This design was run with modified .lib files in place of the original ASAP7 PDK's. Gate delays, capacitances and power were changed (see the excerpt below), so these are not the results of the original ASAP7. The PDK's .lef, .gds and wire RC files are unchanged.

===== config.mk =====
export PLATFORM = asap7
export DESIGN_NAME = lcd_bus_responder
export DESIGN_NICKNAME = d
export VERILOG_FILES = /design/src/rtl/lcd_bus_responder.sv
export SDC_FILE = /design/constraint.sdc
export NUM_CORES = 1
export LEC_CHECK = 0
export CORE_MARGIN = 1
export CORE_UTILIZATION = 50
export CORNER = WC
export DETAILED_ROUTE_END_ITERATION = 16
export DONT_BUFFER_PORTS = 1
export PLACE_DENSITY = 0.68
export SLEW_MARGIN = 10
export SYNTH_ARGS = -nofsm -noshare
export SYNTH_HDL_FRONTEND = slang
export SYNTH_SLANG_ARGS = --single-unit
export TNS_END_PERCENT = 10
export WC_NLDM_LIB_FILES = /design/modified/asap7sc7p5t_AO_RVT_SS_nldm_211120.lib /design/modified/asap7sc7p5t_INVBUF_RVT_SS_nldm_220122.lib /design/modified/asap7sc7p5t_OA_RVT_SS_nldm_211120.lib /design/modified/asap7sc7p5t_SIMPLE_RVT_SS_nldm_211120.lib /design/modified/asap7sc7p5t_SEQ_RVT_SS_nldm_220123.lib

===== constraint.sdc =====
# times in ps, capacitances in fF
create_clock -name clk -period 525 [get_ports clk]
set_input_delay 78.75 -clock clk [delete_from_list [all_inputs] [get_ports clk]]
set_output_delay 78.75 -clock clk [all_outputs]
set_load 1 [all_outputs]

===== src/rtl/lcd_bus_responder.sv =====
// Display-side responder for an HD44780-style parallel LCD bus: 2x16 character shadow, address counter, busy flag.
// Optional macro LCD_SHIFT_EN adds a display_offset register for entry-mode and cursor/display shifting.
//
// state   | meaning
// ST_FILL | writing 0x20 into all 32 shadow cells (after reset or clear), busy forced high
// ST_IDLE | decoding bus cycles, busy follows the down-counter
module lcd_bus_responder #(
    parameter int SYNC_STAGES       = 2,
    parameter int BUSY_CMD_CYCLES   = 1850,
    parameter int BUSY_CLEAR_CYCLES = 76000
) (
    input  logic       clk,
    input  logic       reset,
    input  logic       lcd_e,
    input  logic       lcd_rs,
    input  logic       lcd_rw,
    input  logic       lcd_on,
    input  logic [7:0] lcd_db_in,
    output logic [7:0] lcd_db_out,
    output logic       lcd_db_oe,
    output logic       busy,
    output logic       wr_valid,
    output logic [4:0] wr_addr,
    output logic [7:0] wr_char,
    output logic       overrun,
    output logic       display_on,
    output logic [6:0] cursor_addr
);
    localparam logic [0:0] ST_FILL = 1'b0;
    localparam logic [0:0] ST_IDLE = 1'b1;
    localparam int CMAX = (BUSY_CLEAR_CYCLES > BUSY_CMD_CYCLES) ? BUSY_CLEAR_CYCLES : BUSY_CMD_CYCLES;
    localparam int CW   = $clog2(CMAX) + 1;

    logic [11:0] sync_q [SYNC_STAGES];
    logic        on_s, e_s, rs_s, rw_s;
    logic [7:0]  db_s;

    always_ff @(posedge clk) begin
        if (reset) begin
            for (int i = 0; i < SYNC_STAGES; i++) sync_q[i] <= '0;
        end else begin
            sync_q[0] <= {lcd_on, lcd_e, lcd_rs, lcd_rw, lcd_db_in};
            for (int i = 1; i < SYNC_STAGES; i++) sync_q[i] <= sync_q[i-1];
        end
    end
    assign {on_s, e_s, rs_s, rw_s, db_s} = sync_q[SYNC_STAGES-1];

    logic          e_prev_q, cap_rs_q, cap_rw_q;
    logic [7:0]    cap_db_q;
    logic [0:0]    state_q, state_d;
    logic [4:0]    fill_idx_q, fill_idx_d;
    logic          busy_q, busy_d;
    logic [CW-1:0] busy_cnt_q, busy_cnt_d;
    logic [6:0]    ac_q, ac_d;
    logic          inc_q, inc_d, display_on_q, display_on_d;
    logic          wr_pend_q, wr_pend_d, wr_valid_q, wr_valid_d, overrun_q, overrun_d;
    logic [4:0]    pend_addr_q, pend_addr_d, wr_addr_q, wr_addr_d;
    logic [7:0]    pend_char_q, pend_char_d, wr_char_q, wr_char_d;
    logic [7:0]    shadow_q [32];
    logic          shadow_we;
    logic [4:0]    shadow_waddr;
    logic [7:0]    shadow_wdata;
    logic [5:0]    ac_cell;
    logic          fall, wr_accept, wr_drop, rd_fall;

    // 2-line address map: +1 wraps 0x27->0x40 and 0x67->0x00; out-of-range values land back on a line
    function automatic logic [6:0] ac_step(input logic [6:0] ac, input logic inc);
        logic [6:0] r;
        if (inc) r = (ac[5:0] >= 6'd39) ? (ac[6] ? 7'h00 : 7'h40) : ac + 7'd1;
        else if (ac[5:0] == 6'd0) r = ac[6] ? 7'h27 : 7'h67;
        else if (ac[5:0] >= 6'd40) r = {ac[6], 6'd39};
        else r = ac - 7'd1;
        return r;
    endfunction

`ifdef LCD_SHIFT_EN
    logic [5:0] offset_q, offset_d;
    logic       shift_q, shift_d;

    function automatic logic [5:0] cell_map(input logic [6:0] ac, input logic [5:0] off);
        logic [5:0] pos, col;
        pos = ac[5:0];
        col = (pos >= off) ? pos - off : pos + 6'd40 - off;
        return {(pos < 6'd40) && (col < 6'd16), ac[6], col[3:0]};
    endfunction

    function automatic logic [5:0] off_step(input logic [5:0] off, input logic left);
        logic [5:0] r;
        if (left) r = (off >= 6'd39) ? 6'd0 : off + 6'd1;
        else      r = (off == 6'd0) ? 6'd39 : off - 6'd1;
        return r;
    endfunction

    assign ac_cell = cell_map(ac_q, offset_q);
`else
    function automatic logic [5:0] cell_map(input logic [6:0] ac);
        return {(ac[5:4] == 2'b00), ac[6], ac[3:0]};
    endfunction

    assign ac_cell = cell_map(ac_q);
`endif

    assign fall      = e_prev_q & ~e_s & on_s;
    assign wr_accept = fall & ~cap_rw_q & ~busy_q;
    assign wr_drop   = fall & ~cap_rw_q & busy_q;
    assign rd_fall   = fall & cap_rw_q;

    always_comb begin
        state_d      = state_q;
        fill_idx_d   = fill_idx_q;
        busy_d       = busy_q;
        busy_cnt_d   = busy_cnt_q;
        ac_d         = ac_q;
        inc_d        = inc_q;
        display_on_d = display_on_q;
        wr_pend_d    = 1'b0;
        pend_addr_d  = pend_addr_q;
        pend_char_d  = pend_char_q;
        wr_valid_d   = wr_pend_q;
        wr_addr_d    = wr_pend_q ? pend_addr_q : wr_addr_q;
        wr_char_d    = wr_pend_q ? pend_char_q : wr_char_q;
        overrun_d    = wr_drop;
        shadow_we    = 1'b0;
        shadow_waddr = fill_idx_q;
        shadow_wdata = 8'h20;
`ifdef LCD_SHIFT_EN
        offset_d     = offset_q;
        shift_d      = shift_q;
`endif
        if (busy_cnt_q != '0) busy_cnt_d = busy_cnt_q - CW'(1);

        if (state_q == ST_FILL) begin
            busy_d     = 1'b1;
            shadow_we  = 1'b1;
            fill_idx_d = fill_idx_q + 5'd1;
            if (fill_idx_q == 5'd31) state_d = ST_IDLE;
        end else begin
            busy_d = (busy_cnt_q != '0);
        end

        if (rd_fall && cap_rs_q) ac_d = ac_step(ac_q, inc_q);

        if (wr_accept) begin
            busy_d     = 1'b1;
            busy_cnt_d = CW'(BUSY_CMD_CYCLES - 1);
            if (cap_rs_q) begin
                ac_d = ac_step(ac_q, inc_q);
                if (ac_cell[5]) begin
                    shadow_we    = 1'b1;
                    shadow_waddr = ac_cell[4:0];
                    shadow_wdata = cap_db_q;
                    wr_pend_d    = 1'b1;
                    pend_addr_d  = ac_cell[4:0];
                    pend_char_d  = cap_db_q;
                end
`ifdef LCD_SHIFT_EN
                if (shift_q) offset_d = off_step(offset_q, inc_q);
`endif
            end else begin
                casez (cap_db_q)
                    8'b0000_0001: begin
                        state_d    = ST_FILL;
                        fill_idx_d = 5'd0;
                        busy_cnt_d = CW'(BUSY_CLEAR_CYCLES - 1);
                        ac_d       = 7'h00;
                        inc_d      = 1'b1;
`ifdef LCD_SHIFT_EN
                        offset_d   = 6'd0;
`endif
                    end
                    8'b0000_001?: begin
                        busy_cnt_d = CW'(BUSY_CLEAR_CYCLES - 1);
                        ac_d       = 7'h00;
`ifdef LCD_SHIFT_EN
                        offset_d   = 6'd0;
`endif
                    end
                    8'b0000_01??: begin
                        inc_d = cap_db_q[1];
`ifdef LCD_SHIFT_EN
                        shift_d = cap_db_q[0];
`endif
                    end
                    8'b0000_1???: display_on_d = cap_db_q[2];
                    8'b0001_????: begin
                        if (!cap_db_q[3]) ac_d = ac_step(ac_q, cap_db_q[2]);
`ifdef LCD_SHIFT_EN
                        else offset_d = off_step(offset_q, ~cap_db_q[2]);
`endif
                    end
                    8'b1???_????: ac_d = cap_db_q[6:0];
                    default: ;
                endcase
            end
        end
    end

    always_ff @(posedge clk) begin
        if (reset) begin
            e_prev_q     <= 1'b0;
            cap_rs_q     <= 1'b0;
            cap_rw_q     <= 1'b0;
            cap_db_q     <= 8'h00;
            state_q      <= ST_FILL;
            fill_idx_q   <= 5'd0;
            busy_q       <= 1'b0;
            busy_cnt_q   <= '0;
            ac_q         <= 7'h00;
            inc_q        <= 1'b1;
            display_on_q <= 1'b0;
            wr_pend_q    <= 1'b0;
            pend_addr_q  <= 5'd0;
            pend_char_q  <= 8'h00;
            wr_valid_q   <= 1'b0;
            wr_addr_q    <= 5'd0;
            wr_char_q    <= 8'h00;
            overrun_q    <= 1'b0;
`ifdef LCD_SHIFT_EN
            offset_q     <= 6'd0;
            shift_q      <= 1'b0;
`endif
        end else begin
            e_prev_q <= e_s;
            if (e_s) begin
                cap_rs_q <= rs_s;
                cap_rw_q <= rw_s;
                cap_db_q <= db_s;
            end
            state_q      <= state_d;
            fill_idx_q   <= fill_idx_d;
            busy_q       <= busy_d;
            busy_cnt_q   <= busy_cnt_d;
            ac_q         <= ac_d;
            inc_q        <= inc_d;
            display_on_q <= display_on_d;
            wr_pend_q    <= wr_pend_d;
            pend_addr_q  <= pend_addr_d;
            pend_char_q  <= pend_char_d;
            wr_valid_q   <= wr_valid_d;
            wr_addr_q    <= wr_addr_d;
            wr_char_q    <= wr_char_d;
            overrun_q    <= overrun_d;
`ifdef LCD_SHIFT_EN
            offset_q     <= offset_d;
            shift_q      <= shift_d;
`endif
        end
    end

    // shadow RAM needs no reset: the fill walk always follows reset
    always_ff @(posedge clk) begin
        if (shadow_we) shadow_q[shadow_waddr] <= shadow_wdata;
    end

    assign lcd_db_oe   = on_s & e_s & rw_s;
    assign lcd_db_out  = !lcd_db_oe ? 8'h00 :
                         rs_s ? (ac_cell[5] ? shadow_q[ac_cell[4:0]] : 8'h20) : {busy_q, ac_q};
    assign busy        = busy_q;
    assign wr_valid    = wr_valid_q;
    assign wr_addr     = wr_addr_q;
    assign wr_char     = wr_char_q;
    assign overrun     = overrun_q;
    assign display_on  = display_on_q;
    assign cursor_addr = ac_q;
endmodule

===== asap7_excerpts/config.mk =====
# Excerpt of asap7/config.mk
# A value set with ?= is a default, which the design's own settings replace.
export DONT_USE_CELLS          = *x1p*_ASAP7* *xp*_ASAP7*
export DONT_USE_CELLS          += SDF* ICG*
export IO_PLACER_H             ?= M4
export IO_PLACER_V             ?= M5
export MIN_ROUTING_LAYER       ?= M2
export MIN_CLK_ROUTING_LAYER   ?= M4
export MAX_ROUTING_LAYER       ?= M7

===== asap7_excerpts/tech.lef =====
# Excerpt of asap7/lef/asap7_tech_1x_201209.lef
LAYER M2
  TYPE ROUTING ;
  DIRECTION HORIZONTAL ;
  WIDTH 0.018 ;
  PITCH 0.045 0.036 ;
END M2
LAYER M3
  TYPE ROUTING ;
  DIRECTION VERTICAL ;
  PITCH 0.036 ;
  WIDTH 0.018 ;
END M3
LAYER M4
  TYPE ROUTING ;
  DIRECTION HORIZONTAL ;
  PITCH 0.048 ;
  WIDTH 0.024 ;
END M4
LAYER M5
  TYPE ROUTING ;
  DIRECTION VERTICAL ;
  PITCH 0.048 ;
  WIDTH 0.024 ;
END M5
LAYER M6
  TYPE ROUTING ;
  DIRECTION HORIZONTAL ;
  PITCH 0.064 ;
  WIDTH 0.032 ;
END M6
LAYER M7
  TYPE ROUTING ;
  DIRECTION VERTICAL ;
  PITCH 0.064 ;
  WIDTH 0.032 ;
  TYPE ROUTING ;
  DIRECTION VERTICAL ;
END M7
# Excerpt of asap7/lef/asap7sc7p5t_28_R_1x_220121a.lef
SITE asap7sc7p5t
  CLASS CORE ;
  SIZE 0.054 BY 0.270 ;
END asap7sc7p5t

===== asap7_excerpts/setRC.tcl =====
# Excerpt of asap7/setRC.tcl
# Resistance in kohm and capacitance in fF, per um of wire. Final timing uses extracted values instead.
set_layer_rc -layer M2 -resistance 4.62311E-02 -capacitance 1.84542E-01
set_layer_rc -layer M3 -resistance 3.63251E-02 -capacitance 1.53955E-01
set_layer_rc -layer M4 -resistance 2.03083E-02 -capacitance 1.89434E-01
set_layer_rc -layer M5 -resistance 1.93005E-02 -capacitance 1.71593E-01
set_layer_rc -layer M6 -resistance 1.18619E-02 -capacitance 1.76146E-01
set_layer_rc -layer M7 -resistance 1.25311E-02 -capacitance 1.47030E-01
set_wire_rc -signal -resistance 3.23151E-02 -capacitance 1.73323E-01
set_wire_rc -clock -resistance 5.13971E-02 -capacitance 1.44549E-01

===== asap7_excerpts/modified/cells.lib =====
/* modified .lib: these are not the original PDK's values */
/* An excerpt, not the whole library; the values are the modified ones that the flow read. Cells:
   for some kinds of gate, the type with the most instances after synthesis (run 1). It also covers
   part of the worst setup path after synthesis (run 1). Delay tables are given for some arcs of
   that path, cut to the rows and columns near its slews and loads. Of an arc's conditions, only
   those that set its delay on the path are kept. The other tables are samples, cut to their first
   index points. Units and nominal conditions, the same in each file, are given once. Other cells,
   attributes and tables are omitted. */
/* /design/modified/asap7sc7p5t_AO_RVT_SS_nldm_211120.lib (modified) */
library (asap7sc7p5t_AO_RVT_SS_nldm_211120) {
  delay_model : table_lookup;
  capacitive_load_unit (1,ff);
  leakage_power_unit : "1pW";
  time_unit : "1ps";
  voltage_unit : "1V";
  nom_voltage : 0.63;
  lu_table_template (delay_template_7x7_x1) {
    variable_1 : input_net_transition;
    variable_2 : total_output_net_capacitance;
  }
  cell (AO21x1_ASAP7_75t_R) {
    area : 0.08748;
    leakage_power () {
      value : 1356.23;
    }
    pin (Y) {
      direction : output;
      function : "(A1 * A2) + (B)";
    }
    pin (A1) {
      direction : input;
      capacitance : 0.663713;
    }
    pin (A2) {
      direction : input;
      capacitance : 0.681445;
    }
    pin (B) {
      direction : input;
      capacitance : 0.682592;
    }
  }
  cell (AOI22x1_ASAP7_75t_R) {
    area : 0.1458;
    pin (Y) {
      direction : output;
      function : "(!A1 * !B1) + (!A1 * !B2) + (!A2 * !B1) + (!A2 * !B2)";
      timing () {
        related_pin : "A1";
        timing_sense : negative_unate;
        timing_type : combinational;
        when : "(A2 * !B1 * B2)";
        cell_fall (delay_template_7x7_x1) {
          index_1 ("40, 80, 160");
          index_2 ("0.72, 1.44");
          values ( \
            "16.8309, 20.4911", \
            "21.7907, 26.4961", \
            "28.6077, 34.9421" \
          );
        }
      }
    }
    pin (A1) {
      direction : input;
      capacitance : 1.27408;
    }
    pin (A2) {
      direction : input;
      capacitance : 1.4475;
    }
    pin (B1) {
      direction : input;
      capacitance : 1.16246;
    }
    pin (B2) {
      direction : input;
      capacitance : 1.33947;
    }
  }
}
/* /design/modified/asap7sc7p5t_INVBUF_RVT_SS_nldm_220122.lib (modified) */
library (asap7sc7p5t_INVBUF_RVT_SS_nldm_211120) {
  lu_table_template (delay_template_7x7_x1) {
    variable_1 : input_net_transition;
    variable_2 : total_output_net_capacitance;
  }
  cell (BUFx2_ASAP7_75t_R) {
    area : 0.0729;
    leakage_power () {
      value : 1395.57;
    }
    pin (Y) {
      direction : output;
      function : "A";
      timing () {
        related_pin : "A";
        timing_sense : positive_unate;
        timing_type : combinational;
        cell_rise (delay_template_7x7_x1) {
          index_1 ("10, 20, 40, 80, 160");
          index_2 ("1.44, 2.88, 5.76, 11.52");
          values ( \
            "24.1999, 29.0956, 37.8919, 55.1545", \
            "27.5052, 32.3568, 41.2527, 58.4476", \
            "33.7658, 38.6362, 47.5404, 64.6582", \
            "43.142, 48.1496, 57.1705, 74.4089", \
            "56.0563, 61.3703, 70.4598, 87.802" \
          );
        }
      }
    }
    pin (A) {
      direction : input;
      capacitance : 0.582475;
    }
  }
  cell (INVx1_ASAP7_75t_R) {
    area : 0.04374;
    leakage_power () {
      value : 579.87;
    }
    pin (Y) {
      direction : output;
      function : "!A";
      timing () {
        related_pin : "A";
        timing_sense : negative_unate;
        timing_type : combinational;
        cell_rise (delay_template_7x7_x1) {
          index_1 ("5, 10, 20");
          index_2 ("0.72, 1.44");
          values ( \
            "9.43923, 13.8921", \
            "11.1202, 15.6038", \
            "14.4495, 19.0274" \
          );
        }
      }
    }
    pin (A) {
      direction : input;
      capacitance : 0.706095;
    }
  }
}
/* /design/modified/asap7sc7p5t_OA_RVT_SS_nldm_211120.lib (modified) */
library (asap7sc7p5t_OA_RVT_SS_nldm_211120) {
  lu_table_template (delay_template_7x7_x1) {
    variable_1 : input_net_transition;
    variable_2 : total_output_net_capacitance;
  }
  power_lut_template (power_template_7x7_x1) {
    variable_1 : input_transition_time;
    variable_2 : total_output_net_capacitance;
  }
  cell (OA21x2_ASAP7_75t_R) {
    area : 0.10206;
    leakage_power () {
      value : 1123.06;
    }
    pin (Y) {
      direction : output;
      function : "(A1 * B) + (A2 * B)";
      timing () {
        related_pin : "A1";
        timing_sense : positive_unate;
        timing_type : combinational;
        cell_rise (delay_template_7x7_x1) {
          index_1 ("5, 10, 20");
          index_2 ("1.44, 2.88");
          values ( \
            "22.9499, 27.3596", \
            "24.1136, 28.5293", \
            "26.7373, 31.132" \
          );
        }
      }
      internal_power () {
        related_pin : "B";
        when : "(!A1 * A2)";
        rise_power (power_template_7x7_x1) {
          index_1 ("5, 10, 20");
          index_2 ("1.44, 2.88");
          values ( \
            "0.117006, 0.122146", \
            "0.115369, 0.120328", \
            "0.112604, 0.117094" \
          );
        }
      }
    }
    pin (A1) {
      direction : input;
      capacitance : 0.651516;
    }
    pin (A2) {
      direction : input;
      capacitance : 0.689513;
    }
    pin (B) {
      direction : input;
      capacitance : 0.675142;
    }
  }
}
/* /design/modified/asap7sc7p5t_SIMPLE_RVT_SS_nldm_211120.lib (modified) */
library (asap7sc7p5t_SIMPLE_RVT_SS_nldm_211120) {
  lu_table_template (delay_template_7x7_x1) {
    variable_1 : input_net_transition;
    variable_2 : total_output_net_capacitance;
  }
  power_lut_template (power_template_7x7_x1) {
    variable_1 : input_transition_time;
    variable_2 : total_output_net_capacitance;
  }
  cell (AND2x2_ASAP7_75t_R) {
    area : 0.08748;
    leakage_power () {
      value : 1445.41;
    }
    pin (Y) {
      direction : output;
      function : "(A * B)";
    }
    pin (A) {
      direction : input;
      capacitance : 0.393796;
    }
    pin (B) {
      direction : input;
      capacitance : 0.431541;
    }
  }
  cell (AND3x1_ASAP7_75t_R) {
    area : 0.08748;
    pin (Y) {
      direction : output;
      function : "(A * B * C)";
      timing () {
        related_pin : "C";
        timing_sense : positive_unate;
        timing_type : combinational;
        cell_fall (delay_template_7x7_x1) {
          index_1 ("10, 20, 40, 80");
          index_2 ("0.72, 1.44, 2.88");
          values ( \
            "20.5673, 24.0671, 30.4032", \
            "23.6997, 27.1943, 33.5465", \
            "29.3143, 32.8355, 39.2017", \
            "37.0018, 40.7554, 47.302" \
          );
        }
      }
    }
    pin (A) {
      direction : input;
      capacitance : 0.482828;
    }
    pin (B) {
      direction : input;
      capacitance : 0.449797;
    }
    pin (C) {
      direction : input;
      capacitance : 0.449102;
    }
  }
  cell (NAND2x1_ASAP7_75t_R) {
    area : 0.08748;
    leakage_power () {
      value : 877.114;
    }
    pin (Y) {
      direction : output;
      function : "(!A) + (!B)";
      timing () {
        related_pin : "A";
        timing_sense : negative_unate;
        timing_type : combinational;
        cell_rise (delay_template_7x7_x1) {
          index_1 ("5, 10, 20");
          index_2 ("0.72, 1.44, 2.88");
          values ( \
            "13.7375, 18.0935, 26.622", \
            "15.2465, 19.6399, 28.2037", \
            "18.4932, 22.8599, 31.424" \
          );
        }
      }
      internal_power () {
        related_pin : "B";
        rise_power (power_template_7x7_x1) {
          index_1 ("5, 10");
          index_2 ("0.72, 1.44, 2.88");
          values ( \
            "0.224509, 0.231532, 0.23664", \
            "0.215289, 0.224082, 0.230172" \
          );
        }
      }
    }
    pin (A) {
      direction : input;
      capacitance : 0.850907;
    }
    pin (B) {
      direction : input;
      capacitance : 0.850488;
    }
  }
  cell (NOR2x1_ASAP7_75t_R) {
    area : 0.08748;
    leakage_power () {
      value : 716.841;
    }
    pin (Y) {
      direction : output;
      function : "(!A * !B)";
      timing () {
        related_pin : "A";
        timing_sense : negative_unate;
        timing_type : combinational;
        cell_rise (delay_template_7x7_x1) {
          index_1 ("5, 10, 20");
          index_2 ("0.72, 1.44");
          values ( \
            "12.6897, 16.9213", \
            "14.1749, 18.4379", \
            "16.746, 21.0408" \
          );
        }
      }
    }
    pin (A) {
      direction : input;
      capacitance : 1.18466;
    }
    pin (B) {
      direction : input;
      capacitance : 1.20412;
    }
  }
  cell (OR3x1_ASAP7_75t_R) {
    area : 0.08748;
    leakage_power () {
      value : 937.357;
    }
    pin (Y) {
      direction : output;
      function : "(A) + (B) + (C)";
    }
    pin (A) {
      direction : input;
      capacitance : 0.609589;
    }
    pin (B) {
      direction : input;
      capacitance : 0.567102;
    }
    pin (C) {
      direction : input;
      capacitance : 0.567681;
    }
  }
  cell (OR4x1_ASAP7_75t_R) {
    area : 0.10206;
    pin (Y) {
      direction : output;
      function : "(A) + (B) + (C) + (D)";
      timing () {
        related_pin : "D";
        timing_sense : positive_unate;
        timing_type : combinational;
        cell_fall (delay_template_7x7_x1) {
          index_1 ("5, 10, 20");
          index_2 ("0.72, 1.44, 2.88");
          values ( \
            "46.6433, 51.8062, 60.1156", \
            "47.4863, 52.6602, 60.9408", \
            "48.9581, 54.1388, 62.4168" \
          );
        }
      }
    }
    pin (A) {
      direction : input;
      capacitance : 0.614927;
    }
    pin (B) {
      direction : input;
      capacitance : 0.565967;
    }
    pin (C) {
      direction : input;
      capacitance : 0.561497;
    }
    pin (D) {
      direction : input;
      capacitance : 0.58269;
    }
  }
  cell (XNOR2x2_ASAP7_75t_R) {
    area : 0.16038;
    leakage_power () {
      value : 1672.78;
    }
    pin (Y) {
      direction : output;
      function : "(A * B) + (!A * !B)";
      timing () {
        related_pin : "A";
        timing_sense : positive_unate;
        timing_type : combinational;
        when : "B";
        cell_rise (delay_template_7x7_x1) {
          index_1 ("5, 10");
          index_2 ("1.44, 2.88");
          values ( \
            "25.4585, 30.1568", \
            "26.515, 31.215" \
          );
        }
      }
    }
    pin (A) {
      direction : input;
      capacitance : 1.22698;
    }
    pin (B) {
      direction : input;
      capacitance : 1.16796;
    }
  }
}
/* /design/modified/asap7sc7p5t_SEQ_RVT_SS_nldm_220123.lib (modified) */
library (asap7sc7p5t_SEQ_RVT_SS_nldm_220123) {
  lu_table_template (delay_template_7x7) {
    variable_1 : input_net_transition;
    variable_2 : total_output_net_capacitance;
  }
  power_lut_template (passive_power_template_7x1) {
    variable_1 : input_transition_time;
  }
  cell (DFFHQNx1_ASAP7_75t_R) {
    area : 0.2916;
    leakage_power () {
      value : 1605.6;
    }
    pin (QN) {
      direction : output;
      function : "IQN";
      timing () {
        related_pin : "CLK";
        timing_sense : non_unate;
        timing_type : rising_edge;
        cell_rise (delay_template_7x7) {
          index_1 ("5, 10");
          index_2 ("0.72, 1.44, 2.88");
          values ( \
            "41.3361, 45.9208, 53.4281", \
            "42.4203, 47.0019, 54.5127" \
          );
        }
      }
    }
    pin (CLK) {
      direction : input;
      capacitance : 0.406441;
      internal_power () {
        when : "(!D * !QN)";
        fall_power (passive_power_template_7x1) {
          index_1 ("5, 10");
          values ( \
            "0.546075, 0.543531" \
          );
        }
      }
    }
    pin (D) {
      direction : input;
      capacitance : 0.477501;
    }
    ff (IQN,IQNN) {
      clocked_on : "CLK";
      next_state : "!D";
    }
  }
}

# results with the modified .lib
[Word-level counts from Yosys, hierarchy flattened]
Memory sizes are Yosys's and may differ from the RTL's. A register that Yosys moved wholly into a read port is not among the register bits.
Index checks and enable logic that the tools add are counted.
Storage, ports and cells
  flip-flop bits (word level): 74
  latch bits: 0
  bits in writable memories: 280
  bits in read-only memories: 0
  input bits: 14
  output and inout bits: 33
  word-level logic and storage cells: 108
  memories kept: 2
Memories
  shadow_q: depth 32, bits a word 8, rd ports 1, clocked after Yosys merged registers in 1, wr ports 1, line 59  | logic [7:0] shadow_q [32];
  sync_q: depth 2, bits a word 12, rd ports 2, clocked after Yosys merged registers in 0, wr ports 2, line 34  | logic [11:0] sync_q [SYNC_STAGES];
Operators by class
  add/subtract/negate cells: 4
  multipliers: 0
  div/mod/pow operators: 0
  order comparisons: 2
  equality and inequality tests: 6
  shift operators: 0
  multiplexer cells: 50
  bitwise operators: 15
  reduce and logical (&&, ||, !) cells: 11
Operators by type and width (number)
  $mux 7: 11
  $mux 8: 6
  $mux 5: 8
  $mux 18: 2
  $mux 17: 2
  $mux 12: 2
  $pmux 7 s3: 1
  $reduce_bool 18->1: 1
  $sub 18x1->18 const B: 1
  $mux 1: 17
  $ge 6x6->1 const B: 2
  $reduce_and 3->1: 3
  $and 1x1->1: 8
  $eq 8x1->1 const B: 1
  $add 7x1->7 const B: 1
  $eq 7x1->1 const B: 1
  $sub 7x1->7 const B: 1
  $eq 6x1->1 const B: 1
  $logic_not 6->1: 1
  $add 5x1->5 const B: 1
  $eq 5x1->1 const B: 1
  $eq 5x5->1 const B: 1
  $not 1->1: 5
  $eq 4x1->1 const B: 1
  other kinds (7): 9

[Depth between registers and ports, before layout]
Gate-level depths: netlist (run 1).
An unclocked memory read counts as a cell.
  depth in word-level cells: 12
  mapped depth: 11
  mapped depth without buffers: 6

[Least setup slack after synthesis (run 1)]
No wires, ideal clock.
  kind: flip-flop to output port
  from: register cursor_addr[1] (netlist name)
  to: output port lcd_db_out[3]
  arrival time: 376.5 ps
  required time: 446.2 ps
  path slack: 69.7 ps
  cell stages (with the launch flop): 10
  path buffers: 4
  cells stage by stage: DFFHQNx1 -> BUFx2 -> BUFx2 -> AND2x2 -> BUFx2 -> BUFx3 -> AOI22x1 -> AND3x1 -> OR4x1 -> AND3x1
RTL lines
  end: declaration: line 19  | output logic [7:0] lcd_db_out,

[The excerpt's cells in the synthesized netlist (run 1)]
Cells by type
  NAND2x1: number 381, area of all instances 33.330 µm²
  DFFHQNx1: number 354, area of all instances 103.226 µm²
  OA21x2: number 291, area of all instances 29.699 µm²
  INVx1: number 136, area of all instances 5.949 µm²
  BUFx2: number 124, area of all instances 9.040 µm²
  AND2x2: number 97, area of all instances 8.486 µm²
  AO21x1: number 95, area of all instances 8.311 µm²
  OR3x1: number 57, area of all instances 4.986 µm²
  AND3x1: number 49, area of all instances 4.287 µm²
  NOR2x1: number 24, area of all instances 2.100 µm²
  XNOR2x2: number 20, area of all instances 3.208 µm²
  AOI22x1: number 20, area of all instances 2.916 µm²
  OR4x1: number 17, area of all instances 1.735 µm²
  other types (26): number 323, area of all instances 39.249 µm²
  all cells: number 1988, area of all instances 256.521 µm²

[Slew, load and delay along the worst setup path after synthesis (run 1)]
No wires, ideal clock.
Launch
  kind: flip-flop to output port
  clock arrival at the launching flip-flop: 0.0 ps
Arc by arc
  DFFHQNx1: timing arc CLK to QN, edge in and out rise to rise, input slew 0.0 ps, fanout 1, load capacitance 0.58 fF, arc delay 39.4 ps, arrival at the output 39.4 ps
  BUFx2: timing arc A to Y, edge in and out rise to rise, input slew 15.6 ps, fanout 8, load capacitance 5.60 fF, arc delay 39.3 ps, arrival at the output 78.6 ps
  BUFx2: timing arc A to Y, edge in and out rise to rise, input slew 41.5 ps, fanout 10, load capacitance 6.91 fF, arc delay 51.3 ps, arrival at the output 130.0 ps
  AND2x2: timing arc A to Y, edge in and out rise to rise, input slew 50.2 ps, fanout 1, load capacitance 0.58 fF, arc delay 30.8 ps, arrival at the output 160.8 ps
  BUFx2: timing arc A to Y, edge in and out rise to rise, input slew 11.7 ps, fanout 7, load capacitance 8.09 fF, arc delay 45.4 ps, arrival at the output 206.2 ps
  BUFx3: timing arc A to Y, edge in and out rise to rise, input slew 57.6 ps, fanout 10, load capacitance 12.08 fF, arc delay 57.6 ps, arrival at the output 263.8 ps
  AOI22x1: timing arc A1 to Y, edge in and out rise to fall, input slew 58.3 ps, fanout 1, load capacitance 0.44 fF, arc delay 17.5 ps, arrival at the output 281.3 ps
  AND3x1: timing arc C to Y, edge in and out fall to fall, input slew 30.6 ps, fanout 1, load capacitance 0.58 fF, arc delay 26.0 ps, arrival at the output 307.3 ps
  OR4x1: timing arc D to Y, edge in and out fall to fall, input slew 10.0 ps, fanout 1, load capacitance 0.44 fF, arc delay 45.5 ps, arrival at the output 352.8 ps
  AND3x1: timing arc C to Y, edge in and out fall to fall, input slew 15.9 ps, fanout 1, load capacitance 1.00 fF, arc delay 23.8 ps, arrival at the output 376.5 ps
At the end point
  arrival time: 376.5 ps
  required time: 446.2 ps
  path slack: 69.7 ps

# results with the modified .lib
==> flow_summary.toml, run 1 <==
[critical_path]
crit_slowest_cell = "DFFHQNx3"
cp_top_family = "simple AND/OR/NAND/NOR gates"
reg2reg_setup_slack_ps = 55
crit_path_max_incr_delay_ps = 62
path_depth = 8
r2r_end = "shadow_q[23][3]"
crit_start = "cursor_addr[0]"
worstSetupPathType = "reg2out"
rr_startpoint = "sync_q[0][22]"
r2r_cells = 8
worstSetupEndpoint = "lcd_db_out[3]"
crit_chain = "BUFx12f > INVx11 > BUFx6f > OA211x2 > OR3x1 > AND3x1 > OR4x1 > AND3x2"
crit_buf_inv = 3
worstPathRequired_ps = 446
arrival_ps = 499
cp-start-kind = "flop"
crit_path_end_kind = "output pin"
critPathMaxFanout = 38

[clock_tree]
clock_latency_ps = 120
max-clock-path-buffers = 3
clkTransAtPathRegs_ps = 23
cts_tree = "built"
numCtsBuffers = 18
cts-htree-levels = 1
numClockSinks = 354
cts_root_buf = "BUFx8"

[placement]
postPlaceCellArea_um2 = 251.0
portBuffers = 0
placedCellCount = 2034
globalplace.congestion = 0.5987
hpwl_um = 3528
post-place-ws_ps = 59.79

[timing]
post-route-period-util = 1.101
finalCriticalPeriod_ps = 577.9
rsz0062_at_grt = "true"
hold_viol = 0
setup_tns_ps = -330.7
relSlewSlack = 0.3524
fin_hold_ws_ps = 14.86
tightest_slew_ps = 207.2
clock.fmax_mhz = 1730
drv_slew = 0
fin_skew_ps = 12.12
setup_viol = 8
fin_ws_ps = -52.94

[synthesis]
synthTopCellsByCount = "NAND2x1, DFFHQNx1, OA21x2"
ys_ff_latch = 354
synthFlopType = "DFFHQNx1"
avgSynthCellArea_um2 = 0.1290
synth_top_area_share = 0.4024
yosys.area.top_type = "DFFHQNx1"
synthArstFlopShare = 0
syn_inst = 1988
yosysSeqAreaShare = 0.4024
ys_top_cells_by_area = "DFFHQNx1, NAND2x1, OA21x2"
yosysMostFrequentCell = "NAND2x1"
syn-num-nets = 2002
yosysWarnings = 1
netlist_area_um2 = 256.5
synth_cell_types = 39

[grt]
grt_pass1_vias = 15192
grt_pass1_wl_um = 8511
grt_util_all_layers = 0.1089
grt_max_degree = 62
grt.overflow.total = 0

[floorplanning]
dieArea_um2 = 607.6
rows = 83
start_util = 0.5071
die_h_um = 24.65
die_x_um = 24.65
core_um2 = 505.8
boundaryPins = 47

[routing]
drt_pass1_iterations = 4
route.detailed.drc = 0
drtAntennaViolNets = 0
viasPerCell = 8.336
routedWlPerCell_um = 2.726
routed_wl_um = 5792
vias = 17714
drt_iter0_markers = 413

[final_layout]
drive_gt1_frac = 0.3706
fin_nets = 1961
utilization = 0.5267
seq_area_um2 = 103.3
syn_to_final_growth_pct = 3.859
fillers = 2459
stdcell_area_um2 = 266.4
stdcell_count = 2125
multi_input_area_um2 = 130.2
antenna-diode-count = 0

[outcome]
status = "complete, but fails checks"
violations = "negative setup slack"

[pwr]
total_power_mw = 1.684
leakage_nw = 2378
peakVddDrop_mv = 4.158
power_density_nw_per_um2 = 6322

[run]
max-cap-violations = 0

[min_path]
hold_path_class = "in2reg"
-- flip-flops by register name, indices dropped and copies added (netlist names), 7 cells and up --
register     count
shadow_q       256
sync_q          24
busy_cnt_q      18
cap_db_q         8
pend_char_q      8
wr_char          8
cursor_addr      7
-- power breakdown --
group          switching (mW)  total, mW  internal [mW]  leakage (nW)
registers              0.0453      0.918          0.872           565
clock network           0.206      0.510          0.304           110
logic                  0.0964      0.256          0.158          1700
total                   0.348       1.68           1.33          2380
-- layout make-up --
type	count	share of cell area
Clock buffer	27	0.02506
Clock inverter	5	0.001478
Inverter	138	0.02370
Multi-Input combinational cell	1303	0.4888
Sequential cell	354	0.3877
Tap cell	166	0.01817
Timing Repair Buffer	132	0.05511
-- worst register-to-register path, delay by kind of cell (launching register included) --
kind / cells / stage delay (ps)
compound gates: 2 / 68
flops: 1 / 80
simple gates: 3 / 181
buf+inv: 3 / 122
-- cell usage in the layout, fill, tap and decap left out, drive strengths merged, types with 36 or more instances in the layout --
master / instances
OA211: 112
AND3: 49
INV: 143
AO22: 36
AO21: 95
AND2: 97
OR3: 57
NAND2: 381
OA21: 291
BUF: 159
DFFHQN: 354
-- kinds of logic (layout without fill, tap and decap cells) --
group / after synthesis / count (layout) / synth area share
compound gates: 598 / 598 / 0.2517
flops: 354 / 354 / 0.4024
xor+xnor: 23 / 23 / 0.01438
simple gates: 682 / 682 / 0.2393
buf+inv: 331 / 302 / 0.09219
-- worst min-delay path by stage --
| stage | startpoint | end | cells after the start |
|---|---|---|---|
| 2_1_floorplan | sync_q[0][0] | sync_q[0][12] | 1 |
| 6_report | lcd_db_in[5] | sync_q[0][5] | 3 |
| 3_5_place_dp | sync_q[0][1] | sync_q[0][13] | 1 |
| 3_3_place_gp | sync_q[0][1] | sync_q[0][13] | 1 |
| 4_1_cts | lcd_db_in[3] | sync_q[0][3] | 3 |
| 5_1_grt | lcd_db_in[5] | sync_q[0][5] | 3 |
-- routing by layer --
| metal | GRT usage | wire [µm] |
|---|---|---|
| M7 | 0 | 0 |
| M4 | 0.02283 | 648 |
| M3 | 0.2256 | 2829 |
| M6 | 0 | 0 |
| M2 | 0.2669 | 2215 |
| M5 | 0.01233 | 97 |
-- what timing repair did --
| item | in CTS | in global routing |
|---|---|---|
| hold buffers | 26 | 0 |
| pin swaps | 12 | 17 |
| hold endpoints to repair | 42 | 0 |
| gates resized for setup | 20 | 18 |
| setup buffers | 6 | 16 |
| gates cloned | 8 | 5 |
| setup endpoints to repair | 8 | 8 |
No activity file was read; power rests on OpenSTA's default activity.
==> run 2, diff against run 1 <==
--- a/config.mk
+++ b/config.mk
@@ -5,6 +5,7 @@
 export SDC_FILE = /design/constraint.sdc
 export NUM_CORES = 1
 export LEC_CHECK = 0
+export ABC_AREA = 1
 export CORE_MARGIN = 1
 export CORE_UTILIZATION = 50
 export CORNER = WC
# results with the modified .lib
==> run 2 against run 1 <==
  * The run still ends with negative setup slack unresolved
  * Non-clock buffer count grew 17
  * Routed wire length increased by 10%
  * Cell area up 9.5%
  * Die area rose by 6.8%
  * Worst hold slack got worse by 2.3 ps
  * Register-to-register slack lost 57 ps
  * Core utilization grew 0.96 points
  * Sequential cell count stayed put
  * Combinational power decreased by 6%
  * Sequential power is 10% lower
  * Clock skew up 0.060 ps
  * Critical path type unchanged
  * Critical endpoint is now lcd_db_out[7]
  * Largest cell class unchanged
  * Largest power group unchanged
==> flow_summary.toml, run 2 <==
[outcome]
status = "complete, but fails checks"
violations = "negative setup slack"

[placement]
globalplace.congestion = 0.5702
portBuffers = 0
postPlaceCellArea_um2 = 277.0
hpwl_um = 4230
post-place-ws_ps = 4.324

[timing]
fin_ws_ps = -48.16
clock.fmax_mhz = 1745
fin_skew_ps = 12.18
relSlewSlack = 0.3535
setup_viol = 15
tightest_slew_ps = 206.9
post-route-period-util = 1.092
rsz0062_at_grt = "true"
hold_viol = 0
fin_hold_ws_ps = 12.56
drv_slew = 0
finalCriticalPeriod_ps = 573.2

[synthesis]
yosysSeqAreaShare = 0.3745
syn-num-nets = 2256
synthTopCellsByCount = "OAI21x1, DFFHQNx1, INVx1"
syn_inst = 2242
synthFlopType = "DFFHQNx1"
synth_cell_types = 32
yosysMostFrequentCell = "OAI21x1"
synth_top_area_share = 0.3745
netlist_area_um2 = 275.6
synthArstFlopShare = 0
yosysWarnings = 1
ys_top_cells_by_area = "DFFHQNx1, OAI21x1, AO21x1"
ys_ff_latch = 354
yosys.area.top_type = "DFFHQNx1"
avgSynthCellArea_um2 = 0.1229

[final_layout]
final_cell_mix = "OAI21x1, DFFHQNx1, INVx1"
fillers = 2701
stdcell_area_um2 = 291.9
top_register = "shadow_q"
utilization = 0.5363
final_common_cell = "OAI21x1"
seq_area_um2 = 103.3
drive_gt1_frac = 0.1736
reg_top3 = "shadow_q x256, sync_q x24, busy_cnt_q x18"
syn_to_final_growth_pct = 5.898
largest_register_ffs = 256
antenna-diode-count = 0
multi_input_area_um2 = 142.9
fin_nets = 2249

[routing]
drtAntennaViolNets = 0
routed_wl_um = 6389
vias = 19361
m3WireLength_um = 3165
drt-m2-wl_um = 2440
routedWlPerCell_um = 2.641
route.detailed.drc = 0
drt_iter0_markers = 316
viasPerCell = 8.004
dr_wl_m4_um = 662
drt_pass1_iterations = 5

[pwr]
p_comb_frac = 0.151
p_sw_mw = 0.3676
peakVddDrop_mv = 3.611
power_density_nw_per_um2 = 5451
p_int_mw = 1.221
pwr-share-clk = 0.331
seqPwrFrac = 0.519
total_power_mw = 1.591
switching_share = 0.2310
leakage_nw = 2571

[min_path]
min_path_cells = 2
worst_hold_startpoint = "reset"
hold_path_class = "in2reg"
hold_end = "cursor_addr[1]"

[clock_tree]
max-clock-path-buffers = 3
numCtsBuffers = 19
cts-htree-levels = 1
numClockSinks = 354
clkTransAtPathRegs_ps = 25
clock_latency_ps = 120
cts_root_buf = "BUFx8"
cts_tree = "built"

[grt]
grt.overflow.total = 0
grt_pass1_wl_um = 9573
grt_pass1_vias = 16880
grt_max_degree = 43
grt_util_all_layers = 0.1165

[critical_path]
crit_path_end_kind = "output pin"
reg2reg_setup_slack_ps = -2
rr_startpoint = "sync_q[0][23]"
arrival_ps = 494
worstSetupPathType = "reg2out"
r2r_end = "shadow_q[22][5]"
worstPathRequired_ps = 446
critPathMaxFanout = 10
cp-start-kind = "flop"
r2r_cells = 10

[floorplanning]
start_util = 0.5065
dieArea_um2 = 649.1
die_h_um = 25.48
boundaryPins = 47
core_um2 = 544.2
die_x_um = 25.48
rows = 86

[run]
max-cap-violations = 0
[run 2: cell types whose count changed after synthesis, sizes merged, moves of 32 or more]
cell | before | now
AND2 | 97 | 51
AO21 | 95 | 278
AO22 | 36 | 0
AOI21 | 9 | 41
INV | 138 | 349
NAND2 | 381 | 110
NOR2 | 24 | 82
OA21 | 291 | 62
OA211 | 112 | 16
OAI21 | 9 | 568
[run 2: worst max-delay path by stage]
| stage | start | to | slack (ps) |
|---|---|---|---|
| floorplan | cursor_addr[2] | lcd_db_out[4] | 59 |
| global placement | sync_q[0][23] | busy_cnt_q[3] | 5 |
| detailed placement | sync_q[0][23] | busy_cnt_q[4] | 4 |
| CTS | cursor_addr[0] | lcd_db_out[6] | -47 |
| global route | cursor_addr[0] | lcd_db_out[7] | -61 |
| finish | cursor_addr[0] | lcd_db_out[7] | -48 |
[run 2: layout make-up]
cell class                 count  area share
multi-input combinational   1361      0.4898
sequential                   354      0.3538
timing repair buffer         149     0.05990
inverter                     349     0.05390
clock buffer                  27     0.02348
tap                          172     0.01718
clock inverter                 6    0.001549
timing repair inverter         1   0.0003996
[run 2: cells by family (layout without fill, tap and decap cells)]
logic type	Yosys count	count (layout)	synth area share
xor gates and xnor gates	13	13	0.007565
and+or+nand+nor	376	378	0.1311
DFF	354	354	0.3745
AOI/OAI and AO/OA	970	970	0.3782
buffers and inverters	529	532	0.1086
[run 2: worst max-delay path, stage by stage, from the launching register on]
cell	delay, ps
DFFHQNx3	81
BUFx12f	39
BUFx16f	33
AND3x1	26
AO21x1	33
OA21x2	28
OR3x1	45
NOR2x1	23
NOR2x1	22
OA21x2	32
[run 2: metal layers]
| metal | global-route usage | vias up | share of wire |
|---|---|---|---|
| M1 | - | 7304 | - |
| M7 | 0 | - | 0 |
| M4 | 0.02084 | 95 | 0.10 |
| M2 | 0.2862 | 10811 | 0.38 |
| M6 | 0 | 0 | 0.0011 |
| M5 | 0.01437 | 5 | 0.018 |
| M3 | 0.2424 | 1146 | 0.50 |
[run 2: through the flow]
stage | TNS [ps] | std cells
floorplan | 0 | 2242
global placement | 0 | 2332
detailed placement | 0 | 2332
CTS | -341.4 | 2410
global route | -955.4 | 2419
finish | -356.8 | 2419
[run 2: power groups by stage]
stage	registers (mW)	clock network, mW	logic [mW]
6_report	0.826	0.526	0.240
5_1_grt	0.826	0.547	0.250
4_1_cts	0.826	0.529	0.238
3_5_place_dp	0.851	0	0.232
3_3_place_gp	0.851	0	0.230
2_1_floorplan	0.848	0	0.216
[run 2: repair_timing]
action,CTS,global route
hold buffers,25,0
hold endpoints to repair,50,0
gates cloned,12,3
endpoints found under the setup margin,11,180
pin swaps,10,10
setup buffers,8,6
==> run 3, diff against run 2 <==
--- a/config.mk
+++ b/config.mk
@@ -6,11 +6,11 @@
 export NUM_CORES = 1
 export LEC_CHECK = 0
 export ABC_AREA = 1
+export BUFFER_PORTS_ARGS = -buffer_cell BUFx2_ASAP7_75t_R
 export CORE_MARGIN = 1
 export CORE_UTILIZATION = 50
 export CORNER = WC
 export DETAILED_ROUTE_END_ITERATION = 16
-export DONT_BUFFER_PORTS = 1
 export PLACE_DENSITY = 0.68
 export SLEW_MARGIN = 10
 export SYNTH_ARGS = -nofsm -noshare
# results with the modified .lib
==> run 3 against run 2 <==
  * Critical path type unchanged
  * Largest power group unchanged
  * Count of clock-buffer cells in the layout is 1 higher
  * Clock skew is 0.27 ps higher
  * Critical endpoint unchanged
  * Cell area increased by 0.37%
  * The run still ends with negative setup slack unresolved
  * Routed wire length fell by 4.0%
  * Cell count up 1.3%
  * Largest cell class unchanged
  * First-iteration DRC count up 6.6%
  * Combinational power hardly changed
  * Total power fell by 0.62%
==> flow_summary.toml, run 3 (synthesized netlist as in run 2, its figures left out) <==
[grt]
grt.overflow.total = 0
grt_pass1_wl_um = 9417
grt_max_degree = 42
grt_pass1_vias = 17181
grt_util_all_layers = 0.1135

[final_layout]
final_cell_mix = "OAI21x1, DFFHQNx1, INVx1"
drive_gt1_frac = 0.1848
fin_nets = 2280
largest_register_ffs = 256
multi_input_area_um2 = 142.9
top_register = "shadow_q"
reg_top3 = "shadow_q x256, sync_q x24, busy_cnt_q x18"
final_common_cell = "OAI21x1"
stdcell_area_um2 = 293.0
antenna-diode-count = 0
fillers = 2852
seq_area_um2 = 103.3
syn_to_final_growth_pct = 6.295

[floorplanning]
rows = 86
die_x_um = 25.48
die_h_um = 25.48
start_util = 0.5065
boundaryPins = 47
core_um2 = 544.2
dieArea_um2 = 649.1

[critical_path]
crit_buf_inv = 3
crit_path_max_incr_delay_ps = 75
critPathMaxFanout = 31
crit_path_end_kind = "output pin"
cp_top_family = "compound AO/OA/AOI/OAI gates"
crit_chain = "BUFx12f > BUFx12f > AO21x1 > AO21x1 > AO21x1 > AOI21x1 > NOR2x1 > NOR2x1 > OA21x2 > BUFx2"
worstSetupPathType = "reg2out"
worstPathRequired_ps = 446
reg2reg_setup_slack_ps = 7
cp-start-kind = "flop"
arrival_ps = 521
crit_slowest_cell = "DFFHQNx3"
cp_common_cell = "AO21x1"

[min_path]
hold_path_class = "in2reg"

[routing]
vias = 19228
routed_wl_um = 6131
drt_pass1_iterations = 7
drt_iter0_markers = 337
route.detailed.drc = 0
viasPerCell = 7.848
drtAntennaViolNets = 0
routedWlPerCell_um = 2.502

[clock_tree]
max-clock-path-buffers = 3
clkTransAtPathRegs_ps = 22
numCtsBuffers = 19
cts_tree = "built"
numClockSinks = 354
clock_latency_ps = 121
cts-htree-levels = 1
cts_root_buf = "BUFx8"

[timing]
setup_tns_ps = -532.9
clock.fmax_mhz = 1667
fin_ws_ps = -74.94
drv_slew = 0
tightest_slew_ps = 224.9
setup_viol = 8
relSlewSlack = 0.2971
rsz0062_at_grt = "true"
hold_viol = 0
fin_skew_ps = 12.45
finalCriticalPeriod_ps = 599.9
post-route-period-util = 1.143

[pwr]
power_density_nw_per_um2 = 5397
leakage_nw = 2574
peakVddDrop_mv = 2.722

[placement]
postPlaceCellArea_um2 = 281.3
hpwl_um = 4249
portBuffers = 46
globalplace.congestion = 0.5974

[outcome]
violations = "negative setup slack"
status = "complete, but fails checks"

[run]
max-cap-violations = 0
## run 3: changes by cell type in the layout (fill, tap and decap cells not counted), moves of 3 or more
| cell | previous run | this run |
|---|---|---|
| BUFx8 | 10 | 5 |
| BUFx3 | 25 | 31 |
| BUFx5 | 8 | 4 |
| OR2x6 | 0 | 3 |
| BUFx16f | 20 | 17 |
| BUFx10 | 8 | 5 |
| BUFx12f | 6 | 10 |
| BUFx2 | 62 | 104 |
| OR2x2 | 21 | 18 |
## run 3: final cells by class
cell class,count,area share
Tap cell,172,0.01712
Timing Repair inverter,1,0.0002986
Clock inverter,5,0.001194
Multi-Input combinational cell,1359,0.4878
Clock buffer,28,0.02309
Timing Repair Buffer,182,0.06450
Inverter,349,0.05345
Sequential cell,354,0.3525
## run 3: final timing paths
| path | startpoint | endpoint | cells past startpoint |
|---|---|---|---|
| max | cursor_addr[0] | lcd_db_out[7] | 10 |
| min | lcd_rw | sync_q[0][8] | 3 |
| max reg2reg | sync_q[0][23] | shadow_q[23][1] | 10 |
| min reg2reg | sync_q[0][12] | cap_db_q[0] | 1 |
## run 3: where the power goes
part / internal, mW / switching [mW] / leakage (nW)
sequential: 0.805 / 0.0201 / 462
combinational: 0.103 / 0.135 / 2000
clock: 0.306 / 0.210 / 110
total: 1.21 / 0.365 / 2570
## run 3: what timing repair did
item / in CTS / in global routing
gates resized for setup: 37 / 13
setup endpoints to repair: 8 / 154
gates cloned: 5 / 0
pin swaps: 15 / 12
endpoints found under the hold margin: 12 / 0
hold buffers: 12 / 0
setup buffers: 7 / 3
## run 3: metrics by stage
stage	setup WS [ps]	hold slack, ps	cells	power [mW]	utilization
after floorplan	58.79	45.12	2242	1.064	-
after global placement	16.43	45.96	2390	1.084	0.5169
after detailed placement	9.832	46.33	2390	1.087	0.5169
after CTS	-69.96	12.55	2447	1.583	0.5370
after global routing	-86.29	8.852	2450	1.612	0.5383
final	-74.94	15.11	2450	1.581	0.5383
## run 3: layer usage
| metal | global-route usage | up-vias | wire length, µm | part of all wire |
|---|---|---|---|---|
| M1 | - | 7363 | - | - |
| M6 | 0 | 0 | 0 | 0 |
| M3 | 0.2327 | 1010 | 3019 | 0.49 |
| M4 | 0.01905 | 84 | 606 | 0.099 |
| M5 | 0.01493 | 0 | 105 | 0.017 |
| M2 | 0.2831 | 10771 | 2399 | 0.39 |
| M7 | 0 | - | 0 | 0 |
## run 3: worst register-to-register path: cells and delay by family, from the launching register on
family / cells / stage delay [ps]
AND/OR/NAND/NOR: 4 / 215
AO/OA/AOI/OAI: 3 / 100
buffers and inverters: 3 / 137
flip-flops: 1 / 45
